[config.mk]
export PLATFORM = asap7
export DESIGN_NAME = ir_uart_resp_parser
export DESIGN_NICKNAME = d
export VERILOG_FILES = /design/src/rtl/ir_uart_resp_parser_pkg.sv /design/src/rtl/ir_uart_resp_parser_rx_byte.sv /design/src/rtl/ir_uart_resp_parser.sv
export SDC_FILE = /design/constraint.sdc
export NUM_CORES = 1
export LEC_CHECK = 0
export ABC_AREA = 0
export BUFFER_PORTS_ARGS = -buffer_cell BUFx2_ASAP7_75t_R
export CELL_PAD_IN_SITES_DETAIL_PLACEMENT = 2
export CELL_PAD_IN_SITES_GLOBAL_PLACEMENT = 2
export CORE_UTILIZATION = 40
export CORNER = TC
export CTS_CLUSTER_DIAMETER = 50
export CTS_CLUSTER_SIZE = 14
export DETAILED_ROUTE_END_ITERATION = 16
export MAX_ROUTING_LAYER = M5
export PLACE_DENSITY_LB_ADDON = 0.12
export SYNTH_ARGS = -nofsm -noshare
export SYNTH_HDL_FRONTEND = slang
export SYNTH_SLANG_ARGS = --single-unit
[constraint.sdc]
# times in ps, capacitances in fF
create_clock -name iClk -period 764 [get_ports iClk]
set_input_delay 152.8 -clock iClk [delete_from_list [all_inputs] [get_ports iClk]]
set_output_delay 152.8 -clock iClk [all_outputs]
set_load 2 [all_outputs]
[src/rtl/ir_uart_resp_parser_pkg.sv]
// ----------------------------------------------------------------------------
// ir_uart_resp_parser_pkg
// Shared constants for the IR sensor UART response path: frame delimiter
// bytes, error cause codes and the frame parser state encoding.
// ----------------------------------------------------------------------------
package ir_uart_resp_parser_pkg;

  // Frame delimiters: 0x55 0xAA CMD LEN payload... CHK 0xF0
  localparam logic [7:0] HDR0_BYTE = 8'h55;
  localparam logic [7:0] HDR1_BYTE = 8'hAA;
  localparam logic [7:0] TAIL_BYTE = 8'hF0;

  // Held error cause reported on oErr_Code
  localparam logic [1:0] ERR_NONE        = 2'd0;
  localparam logic [1:0] ERR_CHK_TAIL    = 2'd1;
  localparam logic [1:0] ERR_STOP        = 2'd2;
  localparam logic [1:0] ERR_TIMEOUT_LEN = 2'd3;

  // Each state names the byte the parser expects next
  typedef enum logic [2:0] {
    P_HUNT_H0,
    P_HUNT_H1,
    P_CMD,
    P_LEN,
    P_PAYLOAD,
    P_CHK,
    P_TAIL
  } parser_state_e;

  // Hunt states are outside any frame: no timeout, framing errors ignored
  function automatic logic is_hunt(input parser_state_e s);
    return (s == P_HUNT_H0) || (s == P_HUNT_H1);
  endfunction

endpackage

[src/rtl/ir_uart_resp_parser_rx_byte.sv]
// ----------------------------------------------------------------------------
// ir_uart_rx_byte
// Generic 8N1 UART byte receiver. The asynchronous line is synchronised,
// a falling edge starts a half-bit delay to the start-bit centre, then data
// bits are sampled once per bit time LSB first, followed by the stop bit.
//
// Ports:
//   iClk          system clock
//   iRst_N        asynchronous active-low reset
//   rxd_i         raw UART line, asynchronous, idle high
//   data_o        last received byte (valid while byte_valid_o is high)
//   byte_valid_o  one-cycle pulse: byte received with a good stop bit
//   byte_ferr_o   one-cycle pulse: stop bit sampled low (framing error)
// ----------------------------------------------------------------------------
module ir_uart_rx_byte #(
  parameter int Freq_divider = 416
) (
  input  logic       iClk,
  input  logic       iRst_N,
  input  logic       rxd_i,
  output logic [7:0] data_o,
  output logic       byte_valid_o,
  output logic       byte_ferr_o
);

  localparam int CW = $clog2(Freq_divider);
  localparam logic [CW-1:0] BIT_LAST  = CW'(Freq_divider - 1);
  localparam logic [CW-1:0] HALF_LAST = CW'(Freq_divider / 2 - 1);

  typedef enum logic [2:0] {
    RX_IDLE,
    RX_START,
    RX_DATA,
    RX_STOP,
    RX_WAIT_HIGH
  } rx_state_e;

  rx_state_e      state_q;
  logic [1:0]     sync_q;
  logic           prev_q;
  logic [CW-1:0]  cnt_q;
  logic [2:0]     bit_q;
  logic [7:0]     shift_q;
  logic           valid_q;
  logic           ferr_q;

  logic rxd_s;
  logic fall;

  assign rxd_s = sync_q[1];
  assign fall  = prev_q & ~rxd_s;

  // NOTE: sequential state uses non-blocking (<=) so every flop samples the
  // pre-edge values; blocking here would create order-dependent simulation.
  always_ff @(posedge iClk or negedge iRst_N) begin
    if (!iRst_N) begin
      // Synchroniser resets to the idle-high line level so no false edge
      sync_q  <= 2'b11;
      prev_q  <= 1'b1;
      state_q <= RX_IDLE;
      cnt_q   <= '0;
      bit_q   <= '0;
      shift_q <= '0;
      valid_q <= 1'b0;
      ferr_q  <= 1'b0;
    end else begin
      sync_q  <= {sync_q[0], rxd_i};
      prev_q  <= rxd_s;
      valid_q <= 1'b0;
      ferr_q  <= 1'b0;
      case (state_q)
        RX_IDLE: begin
          if (fall) begin
            state_q <= RX_START;
            cnt_q   <= '0;
          end
        end
        RX_START: begin
          if (cnt_q == HALF_LAST) begin
            cnt_q <= '0;
            bit_q <= '0;
            // Still low at the start-bit centre: real start, else a glitch
            state_q <= rxd_s ? RX_IDLE : RX_DATA;
          end else begin
            cnt_q <= cnt_q + CW'(1);
          end
        end
        RX_DATA: begin
          if (cnt_q == BIT_LAST) begin
            cnt_q   <= '0;
            shift_q <= {rxd_s, shift_q[7:1]};
            bit_q   <= bit_q + 3'd1;
            if (bit_q == 3'd7) state_q <= RX_STOP;
          end else begin
            cnt_q <= cnt_q + CW'(1);
          end
        end
        RX_STOP: begin
          if (cnt_q == BIT_LAST) begin
            cnt_q <= '0;
            if (rxd_s) begin
              valid_q <= 1'b1;
              state_q <= RX_IDLE;
            end else begin
              ferr_q  <= 1'b1;
              state_q <= RX_WAIT_HIGH;
            end
          end else begin
            cnt_q <= cnt_q + CW'(1);
          end
        end
        RX_WAIT_HIGH: begin
          // A held-low line (break) must not be mistaken for a new start bit
          if (rxd_s) state_q <= RX_IDLE;
        end
        default: state_q <= RX_IDLE;
      endcase
    end
  end

  assign data_o       = shift_q;
  assign byte_valid_o = valid_q;
  assign byte_ferr_o  = ferr_q;

endmodule

[src/rtl/ir_uart_resp_parser.sv]
// ----------------------------------------------------------------------------
// ir_uart_resp_parser
// Deserialises the IR sensor UART reply stream and parses response frames
// 0x55 0xAA CMD LEN payload[LEN] CHK 0xF0, CHK = (CMD+LEN+payload) mod 256.
// Good frames are committed to a host-visible buffer with a one-cycle
// oFrame_Valid pulse; bad frames give a one-cycle oFrame_Err and a held code.
//
// Ports:
//   iClk, iRst_N   clock, asynchronous active-low reset
//   iEn            parser enable; low forces hunt state, no pulses
//   iIR_UART_RxD   raw UART line from the sensor
//   iRd_Index      committed payload byte index
//   oRd_Data       committed payload byte [iRd_Index] (combinational)
//   oCmd, oLen     command ID / payload length of the last good frame
//   oFrame_Valid   one-cycle pulse: good frame committed
//   oFrame_Err     one-cycle pulse: frame aborted
//   oErr_Code      held cause: 0 none, 1 chk/tail, 2 stop bit, 3 timeout/len
// ----------------------------------------------------------------------------
module ir_uart_resp_parser
  import ir_uart_resp_parser_pkg::*;
#(
  parameter int Freq_divider = 416,
  parameter int MAX_LEN      = 8,
  parameter int TIMEOUT_CYC  = 8320
) (
  input  logic                         iClk,
  input  logic                         iRst_N,
  input  logic                         iEn,
  input  logic                         iIR_UART_RxD,
  input  logic [$clog2(MAX_LEN)-1:0]   iRd_Index,
  output logic [7:0]                   oRd_Data,
  output logic [7:0]                   oCmd,
  output logic [$clog2(MAX_LEN+1)-1:0] oLen,
  output logic                         oFrame_Valid,
  output logic                         oFrame_Err,
  output logic [1:0]                   oErr_Code
);

  localparam int IDX_W = $clog2(MAX_LEN);
  localparam int LW    = $clog2(MAX_LEN + 1);
  localparam int TW    = $clog2(TIMEOUT_CYC + 1);
  localparam logic [7:0]    MAX_LEN_B = 8'(MAX_LEN);
  localparam logic [TW-1:0] TO_LAST   = TW'(TIMEOUT_CYC - 1);

  logic [7:0] rx_data;
  logic       rx_valid;
  logic       rx_ferr;

  ir_uart_rx_byte #(
    .Freq_divider (Freq_divider)
  ) u_rx (
    .iClk         (iClk),
    .iRst_N       (iRst_N),
    .rxd_i        (iIR_UART_RxD),
    .data_o       (rx_data),
    .byte_valid_o (rx_valid),
    .byte_ferr_o  (rx_ferr)
  );

  parser_state_e  state_q;
  logic [7:0]     cmd_w_q;
  logic [LW-1:0]  len_w_q;
  logic [LW-1:0]  idx_q;
  logic [7:0]     sum_q;
  logic           chk_bad_q;
  logic [TW-1:0]  to_cnt_q;
  logic [TW-1:0]  to_cnt_d;
  logic           timeout_hit;
  logic [7:0]     wbuf_q [MAX_LEN];
  logic [7:0]     cbuf_q [MAX_LEN];
  logic [7:0]     cmd_q;
  logic [LW-1:0]  len_q;
  logic           valid_q;
  logic           err_q;
  logic [1:0]     err_code_q;

  // Inter-byte timeout: cleared by every received byte and while hunting.
  // NOTE: every always_comb output gets a default first so no path leaves
  // it unassigned, which would otherwise infer a latch.
  always_comb begin
    to_cnt_d    = to_cnt_q + TW'(1);
    timeout_hit = 1'b0;
    if (!iEn || rx_valid || is_hunt(state_q)) begin
      to_cnt_d = '0;
    end else if (to_cnt_q == TO_LAST) begin
      timeout_hit = 1'b1;
    end
  end

  always_ff @(posedge iClk or negedge iRst_N) begin
    if (!iRst_N) begin
      state_q    <= P_HUNT_H0;
      cmd_w_q    <= '0;
      len_w_q    <= '0;
      idx_q      <= '0;
      sum_q      <= '0;
      chk_bad_q  <= 1'b0;
      to_cnt_q   <= '0;
      cmd_q      <= '0;
      len_q      <= '0;
      valid_q    <= 1'b0;
      err_q      <= 1'b0;
      err_code_q <= ERR_NONE;
      // NOTE: both buffers are reset: the committed one must read 0x00 after
      // reset, and clearing the work buffer keeps short frames from copying
      // unknown bytes into it.
      for (int i = 0; i < MAX_LEN; i++) begin
        wbuf_q[i] <= '0;
        cbuf_q[i] <= '0;
      end
    end else begin
      valid_q  <= 1'b0;
      err_q    <= 1'b0;
      to_cnt_q <= to_cnt_d;
      if (!iEn) begin
        state_q <= P_HUNT_H0;
      end else if (rx_valid) begin
        // A byte arriving on the timeout cycle takes priority over the abort
        case (state_q)
          P_HUNT_H0: begin
            if (rx_data == HDR0_BYTE) state_q <= P_HUNT_H1;
          end
          P_HUNT_H1: begin
            if (rx_data == HDR1_BYTE)      state_q <= P_CMD;
            else if (rx_data == HDR0_BYTE) state_q <= P_HUNT_H1;
            else                           state_q <= P_HUNT_H0;
          end
          P_CMD: begin
            cmd_w_q <= rx_data;
            sum_q   <= rx_data;
            state_q <= P_LEN;
          end
          P_LEN: begin
            if (rx_data > MAX_LEN_B) begin
              err_q      <= 1'b1;
              err_code_q <= ERR_TIMEOUT_LEN;
              state_q    <= P_HUNT_H0;
            end else begin
              len_w_q <= rx_data[LW-1:0];
              sum_q   <= sum_q + rx_data;
              idx_q   <= '0;
              state_q <= (rx_data == 8'd0) ? P_CHK : P_PAYLOAD;
            end
          end
          P_PAYLOAD: begin
            wbuf_q[idx_q[IDX_W-1:0]] <= rx_data;
            sum_q <= sum_q + rx_data;
            idx_q <= idx_q + LW'(1);
            if ((idx_q + LW'(1)) == len_w_q) state_q <= P_CHK;
          end
          P_CHK: begin
            // Mismatch is only remembered so the tail byte is still consumed
            chk_bad_q <= (rx_data != sum_q);
            state_q   <= P_TAIL;
          end
          P_TAIL: begin
            if ((rx_data == TAIL_BYTE) && !chk_bad_q) begin
              for (int i = 0; i < MAX_LEN; i++) cbuf_q[i] <= wbuf_q[i];
              cmd_q      <= cmd_w_q;
              len_q      <= len_w_q;
              valid_q    <= 1'b1;
              err_code_q <= ERR_NONE;
            end else begin
              err_q      <= 1'b1;
              err_code_q <= ERR_CHK_TAIL;
            end
            state_q <= P_HUNT_H0;
          end
          default: state_q <= P_HUNT_H0;
        endcase
      end else if (rx_ferr && !is_hunt(state_q)) begin
        err_q      <= 1'b1;
        err_code_q <= ERR_STOP;
        state_q    <= P_HUNT_H0;
      end else if (timeout_hit) begin
        err_q      <= 1'b1;
        err_code_q <= ERR_TIMEOUT_LEN;
        state_q    <= P_HUNT_H0;
      end
    end
  end

  assign oRd_Data     = cbuf_q[iRd_Index];
  assign oCmd         = cmd_q;
  assign oLen         = len_q;
  assign oFrame_Valid = valid_q;
  assign oFrame_Err   = err_q;
  assign oErr_Code    = err_code_q;

endmodule

==> flow_summary.json, run 1 <==
{
  "drt_pass1_iterations": 4,
  "vdd_drop_max_v": 0.00104,
  "crit_path_end_kind": "primary output",
  "timing.hold.worst.class": "register to register",
  "antenna-diode-count": 0,
  "rr_startpoint": "u_rx.data_o[5]",
  "area.sequential_sq_um": 81.1,
  "synth_seq_cells": 214,
  "area_fraction_in_and_or_nand_and_nor_cells_after_synthesis_pct": 21.5,
  "placementRows": 74,
  "tritoncts.num_buffers": 19,
  "synth.area.top_cells": "DFFASRHQNx1, NAND2x1, OA21x2, AOI21x1, AND3x1",
  "drive_above_1_share_pct": 22.7,
  "chipWidth_um": 22.2,
  "worstReg2RegEnd": "cbuf_q[56]",
  "holdPathEnd": "u_rx.sync_q[1]",
  "combinational_family_with_the_most_area_after_synthesis": "simple AND/OR/NAND/NOR gates",
  "synth.distinct_cells": 40,
  "crit_type": "input port to primary output",
  "number_of_cells_on_the_worst_reg_to_reg_path": 6,
  "clockRootBuffer": "BUFx4",
  "floorplan.initialDensity_pct": 40.5,
  "power_leakage_nw": 139,
  "post_cts.repair.setup_buffers": 0,
  "synth_compound_area_share_pct": 20.9,
  "mostFrequentLayoutCells": "DFFASRHQNx1, TIEHIx1, NAND2x1",
  "fill_cells": 2428,
  "rrSetupSlack_ps": 234,
  "tritoncts": "done",
  "drt_iter0_drc": 198,
  "ctsHoldBuffers": 0,
  "drt-vias-per-instance": 7.39,
  "worst-endpoint-arrival_ps": 445,
  "max_freq_mhz": 1670,
  "synth_top_area_share_pct": 49.9,
  "run_status": "finished clean",
  "worst_path_most_repeated_cell": "BUFx2",
  "cts_buffer_depth": 3,
  "via_count": 10577,
  "final-max-slew-violation-count": 0,
  "setup_repair_after_global_routing_missed_its_margin": "no",
  "critPathLaunchType": "input port",
  "max_cap_violations": 0,
  "syn_area_per_cell_sq_um": 0.149,
  "final.setup.tns_ps": 0,
  "worstHoldPathCells": 1,
  "drt_drc_violations_left": 0,
  "worstPathRequired_ps": 611,
  "final_setup_vio_count": 0,
  "place.port_buffers": 30,
  "post-synth-top-area-cell": "DFFASRHQNx1",
  "die_area_sq_um": 491,
  "grt_start_max_net_pins": 96,
  "clk_transition_reported_paths_ps": 19,
  "min-delay-start": "u_rx.sync_q[0]",
  "synth_sequential_area_ratio_pct": 49.9,
  "placed_cell_area_sq_um": 174,
  "cts_max_level": 1,
  "synth_xor_area_share_pct": 1.29,
  "coreArea_sq_um": 401,
  "finalHoldViolations": 0,
  "gr_util_all_layers_pct": 11.3,
  "cts-resized-gates": 0,
  "clock-skew-final_ps": 6.71,
  "grt_pass1_vias": 9903,
  "final_nets": 1292,
  "overflow": 0,
  "clkSinkCount": 214,
  "wirelength_um": 3500,
  "finalInstanceArea_sq_um": 177,
  "chipHeight_um": 22.2,
  "clock_network_latency_to_the_later_pin_of_the_worst_skew_pair_ps": 94,
  "timing.slew.headroom_pct": 5.52,
  "cp_cell_instances": "BUFx2, INVx1, OA211x2, OR3x1, OA21x2, BUFx2",
  "synth.cell_area_sq_um": 163,
  "worst_margin_slew_ps": 302,
  "multi_input_comb_area_sq_um": 72.1,
  "power.density_cell_area_nw_per_um2": 2990,
  "antenna_left": 0,
  "areaGrowthSynthToFinish_pct": 8.79,
  "period_needed_ps": 598,
  "place_hpwl_um": 2360,
  "wl_per_cell_um": 2.45,
  "ys_warns": 1,
  "path_max_fanout": 33,
  "critPathMaxStageDelay_ps": 86,
  "syn-instance-count": 1088,
  "fin_crit_sh_pct": 78.3,
  "global_route_wire_length_before_repair_um": 5500,
  "adder_cell_area_share_of_the_yosys_netlist_pct": 0.610,
  "gp_routability_congestion": 0.566,
  "io_pins": 31,
  "cp_slowest_cell": "INVx1"
}
stage by stage:
stage	instances	utilization, %	total power (W)	hold slack (ps)	worst slack (ps)
after global routing	1432	44.1	0.000547	47.7	152
after CTS	1432	44.1	0.000533	47.5	168
final	1432	44.1	0.000529	47.0	166
after detailed placement	1411	43.2	0.000348	47.9	169
after global placement	1411	43.2	0.000347	47.2	176
after floorplan	1301	-	0.000334	46.6	318
where the power goes:
group          switching, W  internal, W
clock network      0.000108    0.0000800
registers         0.0000131     0.000262
logic             0.0000401    0.0000258
how the worst max path moves through the flow:
stage                       from          end  slack, ps  cells after the start
floorplan           iRd_Index[1]  oRd_Data[5]        318                      5
global placement    iRd_Index[1]  oRd_Data[3]        176                      6
detailed placement  iRd_Index[1]  oRd_Data[0]        169                      6
CTS                 iRd_Index[1]  oRd_Data[0]        168                      6
global route        iRd_Index[1]  oRd_Data[0]        152                      6
finish              iRd_Index[1]  oRd_Data[0]        166                      6
cell usage after synthesis, drive strengths merged:
library cell	count
NOR3	3
TIEHI	1
AO21	39
AO22	2
OR5	6
XNOR2	4
INV	86
AND4	8
NAND2	154
OA22	2
AOI211	4
AO221	4
OAI21	22
OA222	1
AOI21	70
MAJ	6
FA	1
AND5	8
DFFASRHQN	214
OR3	34
OR4	12
AND3	86
AO32	6
AO211	1
OA211	38
AND2	32
OA21	118
XOR2	9
NOR2	17
BUF	74
NAND3	3
AOI221	2
OR2	21
per-layer routing:
| layer | vias to the layer above | routed length (um) | GRT usage, % |
|---|---|---|---|
| M5 | 0 | 59 | 1.21 |
| M7 | - | 0 | - |
| M1 | 3873 | - | - |
| M2 | 6349 | 1520 | 21.5 |
| M3 | 317 | 1780 | 18.3 |
| M4 | 38 | 151 | 1.25 |
| M6 | 0 | 0 | - |
cell families (layout without fill, tap and decap cells):
kind of cell,Yosys count,after routing
xor gates and xnor gates,13,13
other,1,214
DFF,214,214
buffers and inverters,160,143
and+or+nand+nor,384,384
adders and majority gates,7,7
AOI/OAI and AO/OA,309,309
critical path: cells and delay by family:
family | cells | cell delay, ps
compound gates | 2 | 87
buf+inv | 3 | 165
simple gates | 1 | 30
state kept, by name (all words and copies together), names as in the netlist:
| register | count |
|---|---|
| u_rx.bit_q | 3 |
| u_rx.prev_q | 1 |
| sum_q | 8 |
| u_rx.data_o | 8 |
| oFrame_Valid | 1 |
| chk_bad_q | 1 |
| u_rx.byte_ferr_o | 1 |
| u_rx.sync_q | 2 |
| cmd_w_q | 8 |
| u_rx.byte_valid_o | 1 |
| oFrame_Err | 1 |
| wbuf_q | 64 |
| oErr_Code | 2 |
| cbuf_q | 64 |
| len_w_q | 4 |
| oLen | 4 |
| to_cnt_q | 14 |
| oCmd | 8 |
| u_rx.cnt_q | 9 |
| idx_q | 4 |
| u_rx.state_q | 3 |
| state_q | 3 |
area by class of cell:
cell class              count  share of cell area (%)
clock buffers              19                    1.76
flip-flops and latches    214                    45.9
inverters                  86                    2.15
well taps                 148                    2.44
repair buffers             36                    1.61
tie cells                 214                    5.29
clock inverters             2                   0.124
multi-input cells         713                    40.8
Note: power is estimated with default switching activity, not from simulation.
==> run 2, diff against run 1 <==
==> constraint.sdc (replaced) <==
# times in ps, capacitances in fF
create_clock -name iClk -period 480 [get_ports iClk]
set_input_delay 96 -clock iClk [delete_from_list [all_inputs] [get_ports iClk]]
set_output_delay 96 -clock iClk [all_outputs]
set_load 2 [all_outputs]
==> flow_summary.json, run 2 (synthesis results as in run 1) <==
{
  "timing.critical_path.from": "u_rx.byte_valid_o",
  "via_count": 10742,
  "die_area_sq_um": 491,
  "overflow": 0,
  "drt_pass1_iterations": 4,
  "drt_drc_violations_left": 0,
  "final.setup.tns_ps": 0,
  "clk_transition_reported_paths_ps": 21,
  "gr_util_all_layers_pct": 11.7,
  "coreArea_sq_um": 401,
  "internal_power_w": 0.000586,
  "setup_repair_after_global_routing_missed_its_margin": "no",
  "antenna_left": 0,
  "run_status": "finished clean",
  "clockRootBuffer": "BUFx4",
  "cts_buffer_depth": 3,
  "max_freq_mhz": 2460,
  "final_setup_vio_count": 0,
  "timing.final.ws_setup_ps": 74.2,
  "tritoncts": "done",
  "timing.slew.headroom_pct": 45.6,
  "grt_start_max_net_pins": 84,
  "chipWidth_um": 22.2,
  "worst_margin_slew_ps": 174,
  "io_pins": 31,
  "period_needed_ps": 406,
  "global_route_wire_length_before_repair_um": 5610,
  "place_hpwl_um": 2370,
  "wl_m4_um": 151,
  "crit_path_end_kind": "register",
  "clock-skew-final_ps": 6.57,
  "wirelength_um": 3610,
  "clkSinkCount": 214,
  "drive_above_1_share_pct": 23.8,
  "chipHeight_um": 22.2,
  "grt_pass1_vias": 9951,
  "power_leakage_nw": 143,
  "final-max-slew-violation-count": 0,
  "fill_cells": 2450,
  "switching_share_pct": 30.6,
  "route.m3.wl_um": 1880,
  "dp_slack_ps": 80.0,
  "floorplan.initialDensity_pct": 40.5,
  "antenna-diode-count": 0,
  "wl_per_cell_um": 2.49,
  "power_dissipated_by_switching_net_loads_w": 0.000259,
  "placementRows": 74,
  "final_nets": 1309,
  "worst-endpoint-arrival_ps": 481,
  "finalHoldViolations": 0,
  "m2_wire_length_um": 1510,
  "crit_type": "register to register",
  "place.port_buffers": 30,
  "power.share.combinational_pct": 12.8,
  "areaGrowthSynthToFinish_pct": 9.90,
  "gp_routability_congestion": 0.571,
  "top_regs": "cbuf_q x64, wbuf_q x64, to_cnt_q x14",
  "path_max_fanout": 14,
  "power.density_cell_area_nw_per_um2": 4730,
  "drt_iter0_drc": 268,
  "drt-vias-per-instance": 7.41,
  "cts_max_level": 1,
  "worstPathRequired_ps": 555,
  "max_cap_violations": 0,
  "rr_startpoint": "u_rx.byte_valid_o",
  "timing.hold.worst.class": "input port to asynchronous set/reset pin",
  "critPathLaunchType": "register",
  "clock_network_latency_to_the_later_pin_of_the_worst_skew_pair_ps": 95,
  "clock_power_share_pct": 35.5,
  "post_cts.repair.setup_buffers": 0,
  "vdd_drop_max_v": 0.00147,
  "tritoncts.num_buffers": 19,
  "mostFrequentLayoutCells": "DFFASRHQNx1, TIEHIx1, NAND2x1",
  "power.sequential.fraction_pct": 51.8,
  "fin_crit_sh_pct": 84.5
}
==> run 2: repair_timing <==
action / CTS / global route
hold endpoints to repair: 1 / 14
hold buffers: 1 / 1
gates resized for setup: 0 / 0
==> run 2: area by class of cell <==
type | count | area, sq um | area share, %
Multi-Input combinational cell | 713 | 72.1 | 40.3
Sequential cell | 214 | 81.1 | 45.4
Clock buffer | 19 | 3.11 | 1.74
Tap cell | 148 | 4.32 | 2.42
Clock inverter | 2 | 0.219 | 0.122
Timing Repair Buffer | 53 | 4.65 | 2.60
Inverter | 86 | 3.81 | 2.13
Tie cell | 214 | 9.36 | 5.24
==> run 2: routing by layer <==
layer / track usage (%) / vias to the layer above / share of wire [%]
M1: - / 3907 / -
M2: 21.8 / 6475 / 42
M3: 19.2 / 309 / 52
M4: 1.32 / 51 / 4.2
M5: 1.29 / 0 / 1.8
M6: - / 0 / 0
M7: - / - / 0
==> run 2: final timing paths <==
kind | to | slack [ps] | cells past startpoint
hold / removal | cbuf_q[36] | 20 | 2
setup reg to reg | wbuf_q[13] | 74 | 6
setup / recovery | wbuf_q[13] | 74 | 6
hold reg to reg | u_rx.sync_q[1] | 48 | 1
max in group asynchronous | cbuf_q[34] | 299 | 3
min in group iClk | u_rx.sync_q[0] | 20 | 2
==> run 2: through the flow <==
stage,std cells,utilization [%],instance area [sq um],hold WS [ps],total power [W]
3_5_place_dp,1426,43.7,175,48.8,0.000556
2_1_floorplan,1301,-,172,46.6,0.000531
5_1_grt,1449,44.5,179,11.7,0.000877
6_report,1449,44.5,179,19.7,0.000845
4_1_cts,1448,44.5,179,0.975,0.000853
3_3_place_gp,1426,43.7,175,46.7,0.000555
==> run 2: worst max-delay path, cell delays in order (launching register included) <==
cell         delay (ps)
DFFASRHQNx1          77
INVx1                48
AND5x1               83
NAND2x1              35
OR3x1                79
NAND2x1              28
OA21x2               25
==> run 2: power groups by stage <==
stage	logic (W)	registers [W]	clock network, W
2_1_floorplan	0.0000859	0.000445	0
3_3_place_gp	0.000107	0.000448	0
3_5_place_dp	0.000108	0.000448	0
4_1_cts	0.000108	0.000437	0.000307
5_1_grt	0.000115	0.000438	0.000324
6_report	0.000108	0.000437	0.000300
==> run 3, diff against run 2 <==
--- a/config.mk
+++ b/config.mk
@@ -5,7 +5,7 @@
 export SDC_FILE = /design/constraint.sdc
 export NUM_CORES = 1
 export LEC_CHECK = 0
-export ABC_AREA = 0
+export ABC_AREA = 1
 export BUFFER_PORTS_ARGS = -buffer_cell BUFx2_ASAP7_75t_R
 export CELL_PAD_IN_SITES_DETAIL_PLACEMENT = 2
 export CELL_PAD_IN_SITES_GLOBAL_PLACEMENT = 2
==> constraint.sdc (replaced) <==
# times in ps, capacitances in fF
create_clock -name iClk -period 340 [get_ports iClk]
set_input_delay 68 -clock iClk [delete_from_list [all_inputs] [get_ports iClk]]
set_output_delay 68 -clock iClk [all_outputs]
set_load 2 [all_outputs]
==> flow_summary.json, run 3 <==
{
  "power.density_cell_area_nw_per_um2": 6680,
  "grt_pass1_vias": 10324,
  "top_regs": "cbuf_q x64, wbuf_q x64, to_cnt_q x14",
  "syn-instance-count": 1102,
  "finalHoldViolations": 0,
  "grt_start_max_net_pins": 59,
  "setup_repair_after_global_routing_missed_its_margin": "yes",
  "clk_transition_reported_paths_ps": 19,
  "gr_util_all_layers_pct": 11.4,
  "failing_checks": "negative setup slack",
  "clockRootBuffer": "BUFx4",
  "final_setup_vio_count": 2,
  "max_cap_violations": 0,
  "dpl.cell_count": 1474,
  "global_route_wire_length_before_repair_um": 5690,
  "mostFrequentLayoutCells": "DFFASRHQNx1, TIEHIx1, AO21x1",
  "areaGrowthSynthToFinish_pct": 10.9,
  "via_count": 10680,
  "wl_per_cell_um": 2.38,
  "antenna_left": 0,
  "clock_power_share_pct": 34.7,
  "route.m3.wl_um": 1830,
  "synth_seq_cells": 214,
  "synth.distinct_cells": 38,
  "die_area_sq_um": 495,
  "m2_wire_length_um": 1530,
  "dp_slack_ps": 20.8,
  "timing.slew.headroom_pct": 45.0,
  "post-layout-total-power_w": 0.00122,
  "chipWidth_um": 22.3,
  "antenna-diode-count": 0,
  "place.port_buffers": 30,
  "drt_drc_violations_left": 0,
  "syn_area_per_cell_sq_um": 0.149,
  "fin_crit_sh_pct": 100,
  "overflow": 0,
  "io_pins": 31,
  "vdd_drop_max_v": 0.00249,
  "highest-signal-layer": "M5",
  "power.sequential.fraction_pct": 49.4,
  "postLayoutCoreUtil_pct": 45.1,
  "placementRows": 74,
  "post-synth-top-area-cell": "DFFASRHQNx1",
  "tritoncts.num_buffers": 19,
  "gp_routability_congestion": 0.590,
  "crit_path_end_kind": "primary output",
  "path_max_fanout": 2,
  "clock-skew-final_ps": 7.28,
  "synth.area.top_cells": "DFFASRHQNx1, AO21x1, NAND2x1, OAI21x1, OA21x2",
  "worst-endpoint-arrival_ps": 274,
  "drt-vias-per-instance": 7.09,
  "chipHeight_um": 22.3,
  "run_status": "finished with violations",
  "final_nets": 1367,
  "wirelength_um": 3590,
  "worstPathRequired_ps": 272,
  "power_leakage_nw": 147,
  "internal_power_w": 0.000827,
  "timing.hold.worst.class": "input port to register",
  "synth_top_area_share_pct": 49.4,
  "power_dissipated_by_switching_net_loads_w": 0.000389,
  "synth.cell_area_sq_um": 164,
  "worst_margin_slew_ps": 176,
  "final-max-slew-violation-count": 0,
  "drive_above_1_share_pct": 18.7,
  "finalNonFillerCells": 1507,
  "cts_buffer_depth": 3,
  "place_hpwl_um": 2430,
  "drt_iter0_drc": 231,
  "power.share.combinational_pct": 16.0,
  "critPathLaunchType": "register",
  "tritoncts": "done",
  "clock_network_latency_to_the_later_pin_of_the_worst_skew_pair_ps": 95,
  "period_needed_ps": 342,
  "wl_m4_um": 166,
  "coreArea_sq_um": 404,
  "yosysMostFrequentCell": "DFFASRHQNx1",
  "ys_warns": 1,
  "floorplan.initialDensity_pct": 40.7,
  "synth_async_sr_flop_share_pct": 100,
  "switching_share_pct": 32.0,
  "max_freq_mhz": 2930,
  "cts_max_level": 1,
  "drt_pass1_iterations": 4,
  "synth.cells.most_frequent": "DFFASRHQNx1, AO21x1, NAND2x1, OAI21x1, INVx1",
  "postSynth.topFlopCell": "DFFASRHQNx1",
  "clkSinkCount": 214,
  "crit_type": "register to primary output",
  "synth_sequential_area_ratio_pct": 49.4,
  "timing.final.ws_setup_ps": -1.56
}
run 3: kinds of logic after synthesis:
logic type	after synthesis	share of synthesized area, %
buffers and inverters	160	6.85
xor gates and xnor gates	16	1.56
other	1	0.0266
and+or+nand+nor	319	18.1
adders and majority gates	2	0.204
DFF	214	49.4
AOI/OAI and AO/OA	390	23.9
run 3: final timing paths:
check,slack [ps],from,to,depth (start not counted)
worst max register to register,13,state_q[0],oLen[3],7
worst min register to register,44,u_rx.sync_q[0],u_rx.sync_q[1],1
worst max-delay path,-2,cbuf_q[1],oRd_Data[1],5
max in group asynchronous,221,iRst_N,cbuf_q[21],5
worst min-delay path,9,iIR_UART_RxD,u_rx.sync_q[0],3
min in group asynchronous,18,iRst_N,idx_q[3],4
run 3: critical path, cell delays in order, from the launching register on:
cell	delay (ps)
DFFASRHQNx1	67
AO21x1	26
AO21x1	25
AO21x1	25
NAND2x1	14
BUFx3	21
run 3: area by class of cell:
cell class	instances	area [sq um]
tie	214	9.36
multi-input combinational	727	71.8
inverter	94	4.36
fill	2551	221
sequential	214	81.1
tap	148	4.32
clock inverter	2	0.219
timing repair buffer	89	7.86
clock buffer	19	3.11
run 3: power by group through the flow:
stage	Combinational (W)	Sequential, W	Clock [W]
6_report	0.000194	0.000600	0.000421
5_1_grt	0.000207	0.000600	0.000451
4_1_cts	0.000195	0.000600	0.000431
3_5_place_dp	0.000193	0.000616	0
3_3_place_gp	0.000191	0.000616	0
2_1_floorplan	0.000154	0.000615	0
run 3: what timing repair did:
action / 4_1_cts / 5_1_grt
resized for setup: 8 / 0
hold endpoints to repair: 54 / 0
setup buffers: 5 / 1
pin swaps: 11 / 12
hold buffers: 6 / 0
setup endpoints to repair: 8 / 8
run 3: metrics by stage:
stage | cell area, sq um | hold slack [ps] | TNS (ps)
floorplan | 174 | 41.3 | 0
detailed placement | 178 | 50.9 | 0
finish | 182 | 9.19 | -2.96
CTS | 182 | 2.87 | -22.4
global placement | 178 | 49.7 | 0
global route | 182 | 1.40 | -94.3
run 3: per-layer routing:
metal / vias to the layer above / GRT usage, %
M6: 0 / -
M1: 3918 / -
M4: 48 / 1.36
M7: - / -
M5: 0 / 1.11
M2: 6401 / 21.2
M3: 313 / 18.7
